$ cat src/rtl/dds_pkg.sv
// dds_pkg -- shared encodings for the interpolating upsampler.
//   modeT      : output mode seen on the Mode port (11 folds to hold)
//   stateT     : control FSM state encoding
//   decodeMode : maps the raw 2-bit Mode port onto modeT
package dds_pkg;

  typedef enum logic [1:0] {
    MODE_HOLD   = 2'b00,
    MODE_LINEAR = 2'b01,
    MODE_ZSTUFF = 2'b10
  } modeT;

  typedef enum logic [1:0] {
    IDLE  = 2'b00,
    PRIME = 2'b01,
    RUN   = 2'b10
  } stateT;

  function automatic modeT decodeMode(input logic [1:0] modeRaw);
    case (modeRaw)
      2'b01:   return MODE_LINEAR;
      2'b10:   return MODE_ZSTUFF;
      default: return MODE_HOLD;
    endcase
  endfunction

endpackage

$ cat src/rtl/interp_lane.sv
// interp_lane -- one sample lane of the upsampler: PREV/CUR/NXT registers,
// interpolation arithmetic and the registered output word.
// Ports:
//   clk, rstN             clock, synchronous active-low reset
//   loadCur               CUR <= inData
//   shiftIn               PREV <= CUR, CUR <= inData
//   advance               PREV <= CUR, CUR <= NXT
//   flatten               PREV <= CUR (CUR kept, flat segment)
//   loadNxt               NXT <= inData
//   outLoad / outClear    update / clear the output register (clear wins)
//   mode, phase           segment mode and current phase
//   inData / outData      lane sample in / interpolated sample out
import dds_pkg::*;

module interp_lane #(
  parameter int WIDTH      = 16,
  parameter int LOG2_RATIO = 3
) (
  input  logic                  clk,
  input  logic                  rstN,
  input  logic                  loadCur,
  input  logic                  shiftIn,
  input  logic                  advance,
  input  logic                  flatten,
  input  logic                  loadNxt,
  input  logic                  outLoad,
  input  logic                  outClear,
  input  modeT                  mode,
  input  logic [LOG2_RATIO-1:0] phase,
  input  logic [WIDTH-1:0]      inData,
  output logic [WIDTH-1:0]      outData
);

  localparam int PW = WIDTH + 1 + LOG2_RATIO;

  logic signed [WIDTH-1:0] prevR, curR, nxtR;
  logic signed [WIDTH:0]   diff;
  logic signed [PW-1:0]    diffExt, phaseExt, prod;
  logic signed [WIDTH:0]   prodShifted;
  logic signed [WIDTH:0]   sum;
  logic        [WIDTH-1:0] linearVal, interpVal;
  logic                    unusedSumTop;

  always_comb begin
    diff     = {curR[WIDTH-1], curR} - {prevR[WIDTH-1], prevR};
    diffExt  = {{LOG2_RATIO{diff[WIDTH]}}, diff};
    phaseExt = {{(WIDTH + 1){1'b0}}, phase};
    prod     = diffExt * phaseExt;
    // Taking the top WIDTH+1 bits is exactly prod >>> LOG2_RATIO (floor).
    prodShifted = prod[PW-1:LOG2_RATIO];
    sum         = {prevR[WIDTH-1], prevR} + prodShifted;
    // The interpolated value always lies between PREV and CUR, so the top
    // bit is a pure sign copy.
    linearVal    = sum[WIDTH-1:0];
    unusedSumTop = sum[WIDTH];
  end

  always_comb begin
    interpVal = prevR;
    case (mode)
      MODE_LINEAR: interpVal = linearVal;
      MODE_ZSTUFF: interpVal = (phase == '0) ? prevR : '0;
      default:     interpVal = prevR;
    endcase
  end

  always_ff @(posedge clk) begin
    if (!rstN) begin
      prevR   <= '0;
      curR    <= '0;
      nxtR    <= '0;
      outData <= '0;
    end else begin
      if (loadCur) curR <= inData;
      if (shiftIn) begin
        prevR <= curR;
        curR  <= inData;
      end
      if (advance) begin
        prevR <= curR;
        curR  <= nxtR;
      end
      if (flatten) prevR <= curR;
      if (loadNxt) nxtR <= inData;
      if (outClear)     outData <= '0;
      else if (outLoad) outData <= interpVal;
    end
  end

endmodule

$ cat src/rtl/interp_upsampler.sv
// interp_upsampler -- multi-lane upsampler by 2^LOG2_RATIO with hold,
// linear and zero-stuff interpolation.
// Ports:
//   Fg_CLK, RESETn   clock, synchronous active-low reset
//   Enable           run enable; low forces IDLE and clears the output
//   Mode             00 hold, 01 linear, 10 zero-stuff, 11 hold
//   InValid/InReady  input handshake, InData lane k at [k*WIDTH +: WIDTH]
//   OutTick          output-rate strobe
//   OutValid/OutData registered output, one cycle after OutTick
//   Underrun         sticky, set when a segment boundary finds no sample
//
// state | meaning
// IDLE  | no samples held; next accept fills CUR
// PRIME | CUR held; next accept fills PREV/CUR and starts output
// RUN   | interpolating PREV->CUR on OutTick; accepts go to NXT
import dds_pkg::*;

module interp_upsampler #(
  parameter int CHANNELS   = 2,
  parameter int WIDTH      = 16,
  parameter int LOG2_RATIO = 3
) (
  input  logic                      Fg_CLK,
  input  logic                      RESETn,
  input  logic                      Enable,
  input  logic [1:0]                Mode,
  input  logic                      InValid,
  input  logic [CHANNELS*WIDTH-1:0] InData,
  output logic                      InReady,
  input  logic                      OutTick,
  output logic                      OutValid,
  output logic [CHANNELS*WIDTH-1:0] OutData,
  output logic                      Underrun
);

  stateT                 state, stateNext;
  logic [LOG2_RATIO-1:0] phase;
  logic                  nxtFull;
  modeT                  modeReg, modeEff;
  logic                  outValidR, underrunR;

  logic accept, tickRun, wrap;
  logic laneLoadCur, laneShiftIn, laneAdvance, laneFlatten, laneLoadNxt;
  logic starve;

  // RESETn in the ready term keeps InReady low for the whole reset.
  assign InReady = RESETn & Enable & ~nxtFull;
  assign accept  = InValid & InReady;
  assign tickRun = OutTick & (state == RUN);
  assign wrap    = tickRun & (phase == '1);
  assign modeEff = (phase == '0) ? decodeMode(Mode) : modeReg;

  always_comb begin
    stateNext   = state;
    laneLoadCur = 1'b0;
    laneShiftIn = 1'b0;
    laneAdvance = 1'b0;
    laneFlatten = 1'b0;
    laneLoadNxt = 1'b0;
    starve      = 1'b0;
    if (!Enable) begin
      stateNext = IDLE;
    end else begin
      case (state)
        IDLE: begin
          if (accept) begin
            laneLoadCur = 1'b1;
            stateNext   = PRIME;
          end
        end
        PRIME: begin
          if (accept) begin
            laneShiftIn = 1'b1;
            stateNext   = RUN;
          end
        end
        RUN: begin
          if (wrap) begin
            // nxtFull blocks accepts, so at most one branch has data.
            if (nxtFull) begin
              laneAdvance = 1'b1;
            end else if (accept) begin
              laneShiftIn = 1'b1;
            end else begin
              laneFlatten = 1'b1;
              starve      = 1'b1;
            end
          end else if (accept) begin
            laneLoadNxt = 1'b1;
          end
        end
        default: stateNext = IDLE;
      endcase
    end
  end

  always_ff @(posedge Fg_CLK) begin
    if (!RESETn) begin
      state     <= IDLE;
      phase     <= '0;
      nxtFull   <= 1'b0;
      modeReg   <= MODE_HOLD;
      outValidR <= 1'b0;
      underrunR <= 1'b0;
    end else begin
      state <= stateNext;
      if (!Enable) begin
        phase     <= '0;
        nxtFull   <= 1'b0;
        outValidR <= 1'b0;
      end else begin
        outValidR <= tickRun;
        if (laneShiftIn && (state == PRIME)) phase <= '0;
        else if (tickRun)                    phase <= phase + 1'b1;
        if (tickRun && (phase == '0)) modeReg <= modeEff;
        if (laneLoadNxt)      nxtFull <= 1'b1;
        else if (laneAdvance) nxtFull <= 1'b0;
        if (starve) underrunR <= 1'b1;
      end
    end
  end

  assign OutValid = outValidR;
  assign Underrun = underrunR;

  for (genvar k = 0; k < CHANNELS; k++) begin : gLane
    interp_lane #(
      .WIDTH      (WIDTH),
      .LOG2_RATIO (LOG2_RATIO)
    ) uLane (
      .clk      (Fg_CLK),
      .rstN     (RESETn),
      .loadCur  (laneLoadCur),
      .shiftIn  (laneShiftIn),
      .advance  (laneAdvance),
      .flatten  (laneFlatten),
      .loadNxt  (laneLoadNxt),
      .outLoad  (tickRun),
      .outClear (~Enable),
      .mode     (modeEff),
      .phase    (phase),
      .inData   (InData[k*WIDTH +: WIDTH]),
      .outData  (OutData[k*WIDTH +: WIDTH])
    );
  end

endmodule

$ cat config.mk
export PLATFORM = asap7
export DESIGN_NAME = interp_upsampler
export DESIGN_NICKNAME = d
export VERILOG_FILES = /design/src/rtl/dds_pkg.sv /design/src/rtl/interp_lane.sv /design/src/rtl/interp_upsampler.sv
export SDC_FILE = /design/constraint.sdc
export NUM_CORES = 1
export LEC_CHECK = 0
export BUFFER_PORTS_ARGS = -buffer_cell BUFx3_ASAP7_75t_R
export CORE_MARGIN = 2.5
export CORE_UTILIZATION = 36
export CORNER = TC
export DETAILED_ROUTE_END_ITERATION = 12
export PLACE_DENSITY = 0.66
export SYNTH_ARGS = -nofsm -noshare
export SYNTH_HDL_FRONTEND = slang
export SYNTH_SLANG_ARGS = --single-unit
$ cat constraint.sdc
# times in ps, capacitances in fF
create_clock -name Fg_CLK -period 1880 [get_ports Fg_CLK]
set_clock_uncertainty 10 [all_clocks]
set_input_delay 564 -clock Fg_CLK [delete_from_list [all_inputs] [get_ports Fg_CLK]]
set_output_delay 564 -clock Fg_CLK [all_outputs]
set_load 5 [all_outputs]
; Word-level counts from Yosys, hierarchy flattened
; Cells that the tools add are included.
[op_classes]
addsub = 5
multipliers = 2
eq_ne = 9
n_mux = 42
bitwise = 9
reduce_logical = 12
[ops]
columns = cell, count
row1 = $mux 16, 14
row2 = $pmux 16 s2, 2
row3 = $mul 17x4->19, 2
row4 = $sub 16x16->17, 2
row5 = $add 16x16->16, 2
row6 = $mux 1, 20
row7 = $eq 2x1->1 const B, 3
row8 = $eq 2x2->1 const B, 3
row9 = $mux 2, 3
row10 = $pmux 2 s3, 1
row11 = $reduce_and 2->1, 3
row12 = $reduce_bool 3->1, 2
row13 = $and 1x1->1, 5
row14 = $ne 2x2->1 const B, 2
row15 = $not 1->1, 4
row16 = $pmux 2 s2, 1
row17 = $add 3x1->3 const B, 1
row18 = $eq 3x3->1 const B, 1
row19 = $logic_not 3->1, 1
row20 = $reduce_and 3->1, 1
row21 = $reduce_or 3->1, 1
row22 = $logic_and 1x1->1, 2
row23 = $logic_not 2->1, 1
row24 = $pmux 1 s2, 1
row25 = $reduce_bool 2->1, 1
[totals]
regBits = 138
output_inout_bits = 35
elab_cells = 93

; Depth between registers and ports, before layout
; Gate-level depths: netlist of run 1.
[logic_depth]
depth_word = 11
mapped_depth = 32
mapped_depth_nobuf = 32

; Modules after synthesis
; A second synthesis of run 1 with hierarchy kept.
[hier_totals]
hier_cells = 2011
hier_area_um2 = 241.518
[modules_own_cells]
columns = module, instances, cells_each, area_per_inst_um2, seq_area_each_um2
row1 = interp_lane at gLane[1].uLane, 1, 995, 118.783, 18.662
row2 = interp_lane at gLane[0].uLane, 1, 946, 114.424, 18.662
row3 = interp_upsampler, 1, 70, 8.311, 2.916

; Worst setup path before layout of run 1
; No wires, ideal clock.
[synth_path]
kind = input to output
from = input Enable
to = output InReady
t_arrival_ps = 638.4
required_ps = 1306.0
slack_ps = 667.6
path_stages = 2
path_buffers = 1
cell_sequence = BUFx2 > AND3x1
[synth_between]
elab_chain_len = 2
[synth_lines]
columns = item, line_no
row1 = "start, declared", interp_upsampler.sv:25  ; input logic Enable,
row2 = $and 1x1->1 (2 in a row), interp_upsampler.sv:47  ; assign InReady = RESETn & Enable & ~nxtFull;
row3 = "end, declared", interp_upsampler.sv:29  ; output logic InReady,
; No other way between the ends.

; Final worst setup path of run 1
[layout_path]
from = input RESETn
to = output InReady
[layout_between]
elab_chain_len = 2
[layout_lines]
columns = item, line_no
row1 = "start, declared", interp_upsampler.sv:24  ; input logic RESETn,
row2 = $and 1x1->1 (2 in a row), interp_upsampler.sv:47
; No other way between the ends.

==> reports/results.txt, run 1 <==
status - complete, no violations
Vias/cell - 7.73
Seq/Total Area, Yosys - 0.207
post-synthesis xor/xnor area fraction - 0.139
mean post-synth cell area - 0.123 um2
worst relative slew slack - 0.170
drt first pass iters - 4
crit-path max cell delay - 91 ps
placed wire-length estimate - 3060 um
Adder-Cell Fraction of Synth Area - 0.0838
area grow syn2layout - 6.62%
Net Count, Synth - 1667
share of layout cells above drive strength 1 - 0.430
simple-gate area share of the yosys netlist - 0.233
Top Ports - 74
Clock Pin Slew Worst Setup and Hold Paths - 12 ps
CP required - 1306 ps
Max Clk Rate - 763 MHz
GRT Resource Usage Total - 0.0608
Layout Nets - 1671
most frequent cell after synthesis - INVx1
delay-heaviest family, CP - buffers and inverters
synthesized netlist cell count - 1588
main combinational cell family by area after synthesis - compound AO/OA/AOI/OAI gates
distinct cell type count of the synthesized netlist - 51
fraction of registers with async set/reset - 0
diodes inserted - 0
Root Buffer - BUFx8
die area - 798 um2
total grt overflow - 0
Ys Warns - 1
Max clock buf depth - 2
core area - 532 um2
Initial DRC Count - 402
Hold Vio Cnt, Final - 0
Leak - 223 nW
cts hold-fix bufs - 0
TritonCTS Sinks - 138
CP endpoint kind - primary output
vias in the first global route - 12235
post-synth top area share - 0.207
period utilisation layout - 0.697
H-tree depth - 4
die width - 28.3 um
crit path cell chain - BUFx3, AND3x1, BUFx3
Setup TNS - 0 ps
post-synthesis compound-gate area fraction - 0.263
list of most frequent post-synthesis cells - 165 x INVx1, 161 x NAND2x1, 142 x OA211x2, 138 x DFFHQNx1, 115 x XNOR2x2
CTS Buf Count - 17
worst hold path type - flop to flop
Slew Viols, Final - 0
CTS resizes - 0
critical path peak fanout - 102
row count - 85
final WL - 4080 um
Antenna Nets Post-Route - 0
IO buf count - 73
cell taking the most area after synthesis - DFFHQNx1
Synth area leaders - DFFHQNx1 21%, XNOR2x2 9.5%, OA211x2 8.5%, NAND2x1 7.2%, FAx1 4.2%
Max Cap Viol - 0
Die Ht - 28.3 um
WP data arrival - 737 ps
postcts setup bufs - 0
DRC Markers - 0
Pwr Density - 1160 nW/um2
crit path launch type - input port
first-pass GRT wire length - 6380 um
CP bufs+invs - 2
most frequent CP cell - BUFx3
Worst Tran Pin Value - 266 ps
initial core utilization - 0.366
WS Path Type - input port to primary output
Worst VDD drop - 0.866 mV
Synth Register Bits - 138
Mapped Area - 195 um2
hold_ws - 49.3 ps
GP Congestion - 0.566
RSZ-0062 raised after global routing - no
worst-path cell with the longest stage delay - BUFx3
Synth Flop Type - DFFHQNx1
worst skew pair latency - 85 ps
pin count of the biggest net entering global routing - 103
WL/cell - 2.30 um
Tmin final - 1311 ps
final setup vio count - 0
routed vias - 13725
CTS tree - done
[metrics by stage]
stage	total power [mW]	std cells	utilization	area [um2]	worst slack, ps
final	0.240	1775	0.390	208	569
after CTS	0.241	1775	0.390	208	566
after floorplan	0.116	1588	-	195	668
after global placement	0.120	1743	0.375	200	570
after detailed placement	0.121	1743	0.375	200	567
after global routing	0.245	1775	0.390	208	558
[metal layers]
metal | share of wire | wire length [um] | track usage | vias to the layer above
M1 | - | - | - | 5375
M2 | 0.41 | 1680 | 0.143 | 7717
M3 | 0.49 | 2000 | 0.122 | 570
M4 | 0.076 | 311 | 0.0168 | 63
M5 | 0.019 | 79 | 0.0124 | 0
M6 | 0 | 0 | 0 | 0
M7 | 0 | 0 | 0 | -
[power by group]
| group | internal (mW) | total [mW] | switching, mW | leakage (nW) |
|---|---|---|---|---|
| logic | 0.0125 | 0.0280 | 0.0154 | 181 |
| registers | 0.0886 | 0.0900 | 0.00138 | 30.2 |
| clock network | 0.0773 | 0.122 | 0.0444 | 11.5 |
[final cells by class]
class                      count  area, um2
inverter                     168       7.42
clock inverter                 8       1.27
timing repair buffer          82       7.17
multi-input combinational   1185        140
tap                          170       4.96
clock buffer                  24       6.68
sequential                   138       40.2
fill                        2508        324
[worst paths after layout]
check,startpoint,end,slack [ps],cells past startpoint
setup / recovery,RESETn,InReady,569,3
hold / removal,gLane[1].uLane.outData[0],gLane[1].uLane.outData[0],49,1
setup reg to reg,gLane[1].uLane.prevR[0],gLane[1].uLane.outData[13],789,30
hold reg to reg,gLane[1].uLane.outData[0],gLane[1].uLane.outData[0],49,1
[flip-flops by register name, summed over array words and instances (netlist names)]
| name | flops |
|---|---|
| Underrun | 1 |
| modeReg | 2 |
| nxtFull | 1 |
| phase | 3 |
| gLane.uLane.curR | 32 |
| gLane.uLane.nxtR | 32 |
| state | 2 |
| gLane.uLane.outData | 32 |
| OutValid | 1 |
| gLane.uLane.prevR | 32 |
[placed cells by master, fill, tap and decap left out, types with 7 or more instances in the layout]
cell and n:
FAx1 40, BUFx16f 16, BUFx3 82, XNOR2x1 11, AO221x1 29, NAND3x1 8, OR2x2 41, AND4x1 12
AND2x2 78, OA211x2 142, OA21x2 64, MAJx2 62, XNOR2x2 115, XOR2x2 39, AND3x1 48, OAI22x1 8
OR4x1 10, NAND2x1 161, AOI211x1 19, AO21x1 52, OAI21x1 21, INVx1 165, OR3x1 44, AO22x1 14
OA31x2 7, AO32x1 10, NOR2x1 85, AOI21x1 21, DFFHQNx1 138
[logic make-up (layout without fill, tap and decap cells)]
family                   after synthesis  after routing
AND/OR/NAND/NOR                      500            500
AO/OA/AOI/OAI                        416            416
buffers and inverters                265            282
XOR/XNOR                             167            167
flip-flops                           138            138
adder cells (fa/ha/maj)              102            102
(Power assumes the default switching activity.)
==> inputs of run 2 (changes only) <==
- PLACE_DENSITY: 0.66 -> 0.68
- clock period: 1880 -> 1190 ps (I/O delays scaled with it)
==> reports/results.txt, run 2 (synthesized netlist as in run 1, its figures left out) <==
M3 WL post-DR - 2030 um (was 2000 um)
most common cell after layout, fill and taps aside - INVx1 (unchanged)
diodes inserted - 0 (unchanged)
WL/cell - 2.34 um (was 2.30 um)
Clock Pin Slew Worst Setup and Hold Paths - 14 ps (was 12 ps)
CTS tree - done (unchanged)
GP Congestion - 0.566 (about the same)
die width - 28.3 um (unchanged)
M4 wire len - 373 um (was 311 um)
Root Buffer - BUFx8 (unchanged)
Hold Vio Cnt, Final - 0 (unchanged)
Pwr Density - 1860 nW/um2 (was 1160 nW/um2)
switching share of power - 0.244 (was 0.255)
crit-path max cell delay - 75 ps (was 91 ps)
Die Ht - 28.3 um (unchanged)
Int Pwr - 0.292 mW (was 0.178 mW)
final WL - 4160 um (was 4080 um)
worst slack at placement - 130 ps (was 567 ps)
first-pass GRT wire length - 6450 um (was 6380 um)
crit path launch type - flop (was input port)
die area - 798 um2 (unchanged)
WS Path Type - flop to flop (was input port to primary output)
drt first pass iters - 4 (unchanged)
RSZ-0062 raised after global routing - no (unchanged)
Top Ports - 74 (unchanged)
fillers - 2450 (was 2508)
most frequent CP cell - FAx1 (was BUFx3)
area grow syn2layout - 6.73% (was 6.62%)
wl on M2 - 1670 um (was 1680 um)
CP endpoint kind - flop (was primary output)
Slew Viols, Final - 0 (unchanged)
status - complete, no violations (unchanged)
most frequent cells in the layout - 165 x INVx1, 161 x NAND2x1, 142 x OA211x2 (unchanged)
vias in the first global route - 12646 (was 12235)
IO buf count - 73 (unchanged)
Worst Setup SP - gLane[1].uLane.prevR[0] (was RESETn)
postcts setup bufs - 0 (unchanged)
routed vias - 14034 (was 13725)
placed wire-length estimate - 3130 um (was 3060 um)
Logic pwr share - 0.116 (was 0.117)
core area - 532 um2 (unchanged)
CTS Buf Count - 17 (unchanged)
TritonCTS Sinks - 138 (unchanged)
Initial DRC Count - 443 (was 402)
Worst Setup EP - gLane[1].uLane.outData[13] (was InReady)
CTS resizes - 0 (unchanged)
share of layout cells above drive strength 1 - 0.431 (was 0.430)
switching pwr - 0.0941 mW (was 0.0611 mW)
total grt overflow - 0 (unchanged)
WP data arrival - 1134 ps (was 737 ps)
final setup vio count - 0 (unchanged)
Setup TNS - 0 ps (unchanged)
Max clock buf depth - 2 (unchanged)
worst r2r path cells - 30 (unchanged)
r2r endpoint - gLane[1].uLane.outData[13] (unchanged)
GRT Resource Usage Total - 0.0619 (was 0.0608)
fin worst setup slack - 115 ps (was 569 ps)
Layout Nets - 1675 (was 1671)
Tmin final - 1075 ps
Design Power - 0.386 mW (was 0.240 mW)
Worst R2R Setup Slack - 115 ps (was 789 ps)
Antenna Nets Post-Route - 0 (unchanged)
Max Cap Viol - 0 (unchanged)
Leak - 224 nW (was 223 nW)
CP required - 1249 ps (was 1306 ps)
cts hold-fix bufs - 0 (unchanged)
worst relative slew slack - 0.146 (was 0.170)
H-tree depth - 4 (unchanged)
DRC Markers - 0 (unchanged)
Vias/cell - 7.89 (was 7.73)
Worst Tran Pin Value - 273 ps (was 266 ps)
critical path peak fanout - 6 (was 102)
initial core utilization - 0.366 (unchanged)
Max Clk Rate - 930 MHz
pin count of the biggest net entering global routing - 87 (was 103)
period utilisation layout - 0.903
Clk pwr share - 0.516 (was 0.508)
worst-path cell with the longest stage delay - FAx1 (was BUFx3)
Worst VDD drop - 1.44 mV (was 0.866 mV)
row count - 85 (unchanged)
part of the power in registers - 0.368 (was 0.376)
worst hold path type - flop to flop (unchanged)
worst skew pair latency - 94 ps (was 85 ps)
reg-to-reg startpoint - gLane[1].uLane.prevR[0] (unchanged)
run 2: changes by cell type in the layout (fill, tap and decap cells not counted), sizes merged:
cell,delta
BUF,+8
CKINVDC,-2
INV,-2
run 2: final cells by class:
type	instances	area [um2]	share of cell area
multi-input combinational	1185	140	0.673
sequential	138	40.2	0.194
timing repair buffer	86	7.52	0.0362
inverter	168	7.42	0.0357
clock buffer	28	7.41	0.0357
tap	170	4.96	0.0239
clock inverter	4	0.423	0.00204
run 2: worst min path at each step:
stage / start / to / depth (start not counted)
finish: state[1] / state[0] / 1
global route: state[1] / state[0] / 1
CTS: gLane[1].uLane.outData[0] / gLane[1].uLane.outData[0] / 1
detailed placement: gLane[1].uLane.outData[0] / gLane[1].uLane.outData[0] / 1
global placement: gLane[1].uLane.outData[0] / gLane[1].uLane.outData[0] / 1
floorplan: gLane[0].uLane.outData[0] / gLane[0].uLane.outData[0] / 1
run 2: power by group through the flow:
| stage | registers, mW | clock network, mW | logic, mW |
|---|---|---|---|
| floorplan | 0.145 | 0 | 0.0375 |
| global placement | 0.146 | 0 | 0.0440 |
| detailed placement | 0.146 | 0 | 0.0443 |
| CTS | 0.142 | 0.202 | 0.0445 |
| global route | 0.142 | 0.206 | 0.0465 |
| finish | 0.142 | 0.200 | 0.0446 |
run 2: worst max-delay path: cells and delay by family (launching register included):
family | cells | cell delay (ps)
xor+xnor | 4 | 152
flops | 1 | 73
compound gates | 7 | 188
buf+inv | 5 | 111
simple gates | 5 | 144
fa+ha+maj | 9 | 380
run 2: per-stage QoR:
step | std cells | util | hold WS [ps] | instance area, um2
floorplan | 1588 | - | 46.4 | 195
global placement | 1747 | 0.376 | 48.8 | 200
detailed placement | 1747 | 0.376 | 48.4 | 200
CTS | 1779 | 0.391 | 50.0 | 208
global route | 1779 | 0.391 | 48.9 | 208
finish | 1779 | 0.391 | 46.0 | 208
run 2: per-layer routing:
layer  track usage  vias to the layer above  share of wire
M5          0.0140                        0          0.021
M1               -                     5383              -
M6               0                        0              0
M3           0.124                      712           0.49
M4          0.0194                       70          0.090
M7               0                        -              0
M2           0.142                     7869           0.40
==> inputs of run 3 (changes only) <==
- CORE_UTILIZATION: 36 -> 41
- PLACE_DENSITY: 0.68 -> 0.73
==> reports/results.txt, run 3 (synthesized netlist as in run 1, its figures left out) <==
DRC Markers - 0 (unchanged)
die width - 26.8 um (was 28.3 um)
share of layout cells above drive strength 1 - 0.431 (about the same)
Initial DRC Count - 337 (was 443)
placed wire-length estimate - 3030 um (was 3130 um)
final WL - 4100 um (was 4160 um)
first-pass GRT wire length - 6460 um (was 6450 um)
postcts setup bufs - 0 (unchanged)
Max clock buf depth - 2 (unchanged)
WS Path Type - flop to flop (unchanged)
hold_ws - 49.5 ps (was 46.0 ps)
Max Clk Rate - 928 MHz (was 930 MHz)
Pwr Density - 1880 nW/um2 (was 1860 nW/um2)
CTS tree - done (unchanged)
placed cell area - 199 um2 (was 200 um2)
Vias/cell - 7.88 (was 7.89)
H-tree depth - 4 (unchanged)
CP required - 1249 ps (about the same)
Antenna Nets Post-Route - 0 (unchanged)
Hold Vio Cnt, Final - 0 (unchanged)
most frequent CP cell - FAx1 (unchanged)
GRT Resource Usage Total - 0.0682 (was 0.0619)
Root Buffer - BUFx8 (unchanged)
vias in the first global route - 12750 (was 12646)
worst hold path type - flop to flop (unchanged)
delay-heaviest family, CP - adder cells (unchanged)
area grow syn2layout - 6.91% (was 6.73%)
TritonCTS Sinks - 138 (unchanged)
Worst R2R Setup Slack - 113 ps (was 115 ps)
CP endpoint kind - flop (unchanged)
Leak - 224 nW (about the same)
CTS Buf Count - 17 (unchanged)
Tmin final - 1077 ps (was 1075 ps)
WL/cell - 2.32 um (was 2.34 um)
Top Ports - 74 (unchanged)
core area - 463 um2 (was 532 um2)
drt first pass iters - 5 (was 4)
GP Congestion - 0.587 (was 0.566)
initial core utilization - 0.420 (was 0.366)
pin count of the biggest net entering global routing - 103 (was 87)
RSZ-0062 raised after global routing - no (unchanged)
Worst VDD drop - 1.33 mV (was 1.44 mV)
diodes inserted - 0 (unchanged)
most common cell after layout, fill and taps aside - INVx1 (unchanged)
routed vias - 13908 (was 14034)
Worst Tran Pin Value - 275 ps (was 273 ps)
Max Cap Viol - 0 (unchanged)
Layout Cell Area excl Fill - 208 um2 (about the same)
WP data arrival - 1136 ps (was 1134 ps)
critical path peak fanout - 6 (unchanged)
Die Ht - 26.8 um (was 28.3 um)
die area - 718 um2 (was 798 um2)
row count - 79 (was 85)
status - complete, no violations (unchanged)
CTS resizes - 0 (unchanged)
worst relative slew slack - 0.141 (was 0.146)
most frequent cells in the layout - 165 x INVx1, 161 x NAND2x1, 142 x OA211x2 (unchanged)
crit path launch type - flop (unchanged)
Clock Pin Slew Worst Setup and Hold Paths - 14 ps (about the same)
period utilisation layout - 0.905 (was 0.903)
CP bufs+invs - 5 (unchanged)
Setup TNS - 0 ps (unchanged)
Slew Viols, Final - 0 (unchanged)
final setup vio count - 0 (unchanged)
Layout Nets - 1673 (was 1675)
crit-path max cell delay - 77 ps (was 75 ps)
cts hold-fix bufs - 0 (unchanged)
worst skew pair latency - 81 ps (was 94 ps)
IO buf count - 73 (unchanged)
total grt overflow - 0 (unchanged)
worst-path cell with the longest stage delay - FAx1 (unchanged)
## run 3: worst paths after layout
kind,startpoint,endpoint,cells past startpoint
worst min register to register,gLane[1].uLane.outData[10],gLane[1].uLane.outData[10],1
worst max-delay path,gLane[1].uLane.prevR[0],gLane[1].uLane.outData[13],30
worst max register to register,gLane[1].uLane.prevR[0],gLane[1].uLane.outData[13],30
worst min-delay path,gLane[1].uLane.outData[10],gLane[1].uLane.outData[10],1
## run 3: power breakdown
| part | total (mW) | switching, mW | internal, mW |
|---|---|---|---|
| Combinational | 0.0446 | 0.0247 | 0.0197 |
| Clock | 0.205 | 0.0763 | 0.129 |
| Sequential | 0.142 | 0.00216 | 0.140 |
| Total | 0.392 | 0.103 | 0.288 |
## run 3: per-layer routing
| layer | up-vias | routed length, um | track usage | part of all wire |
|---|---|---|---|---|
| M1 | 5377 | - | - | - |
| M4 | 64 | 411 | 0.0214 | 0.10 |
| M3 | 740 | 2040 | 0.140 | 0.50 |
| M2 | 7722 | 1570 | 0.155 | 0.38 |
| M7 | - | 0 | 0 | 0 |
| M6 | 0 | 6 | 0 | 0.0015 |
| M5 | 5 | 69 | 0.0137 | 0.017 |
## run 3: layout make-up
| class | count | area [um2] |
|---|---|---|
| clock inverter | 10 | 1.90 |
| inverter | 168 | 7.42 |
| multi-input combinational | 1185 | 140 |
| timing repair buffer | 84 | 7.35 |
| fill | 2228 | 255 |
| sequential | 138 | 40.2 |
| tap | 158 | 4.61 |
| clock buffer | 22 | 6.79 |
## run 3: stage by stage
stage | util | setup WS [ps] | std cells | total power, mW
floorplan | - | 191 | 1588 | 0.183
global placement | 0.431 | 144 | 1733 | 0.190
detailed placement | 0.431 | 123 | 1733 | 0.190
CTS | 0.449 | 112 | 1765 | 0.394
global route | 0.449 | 67.8 | 1765 | 0.401
finish | 0.449 | 113 | 1765 | 0.392
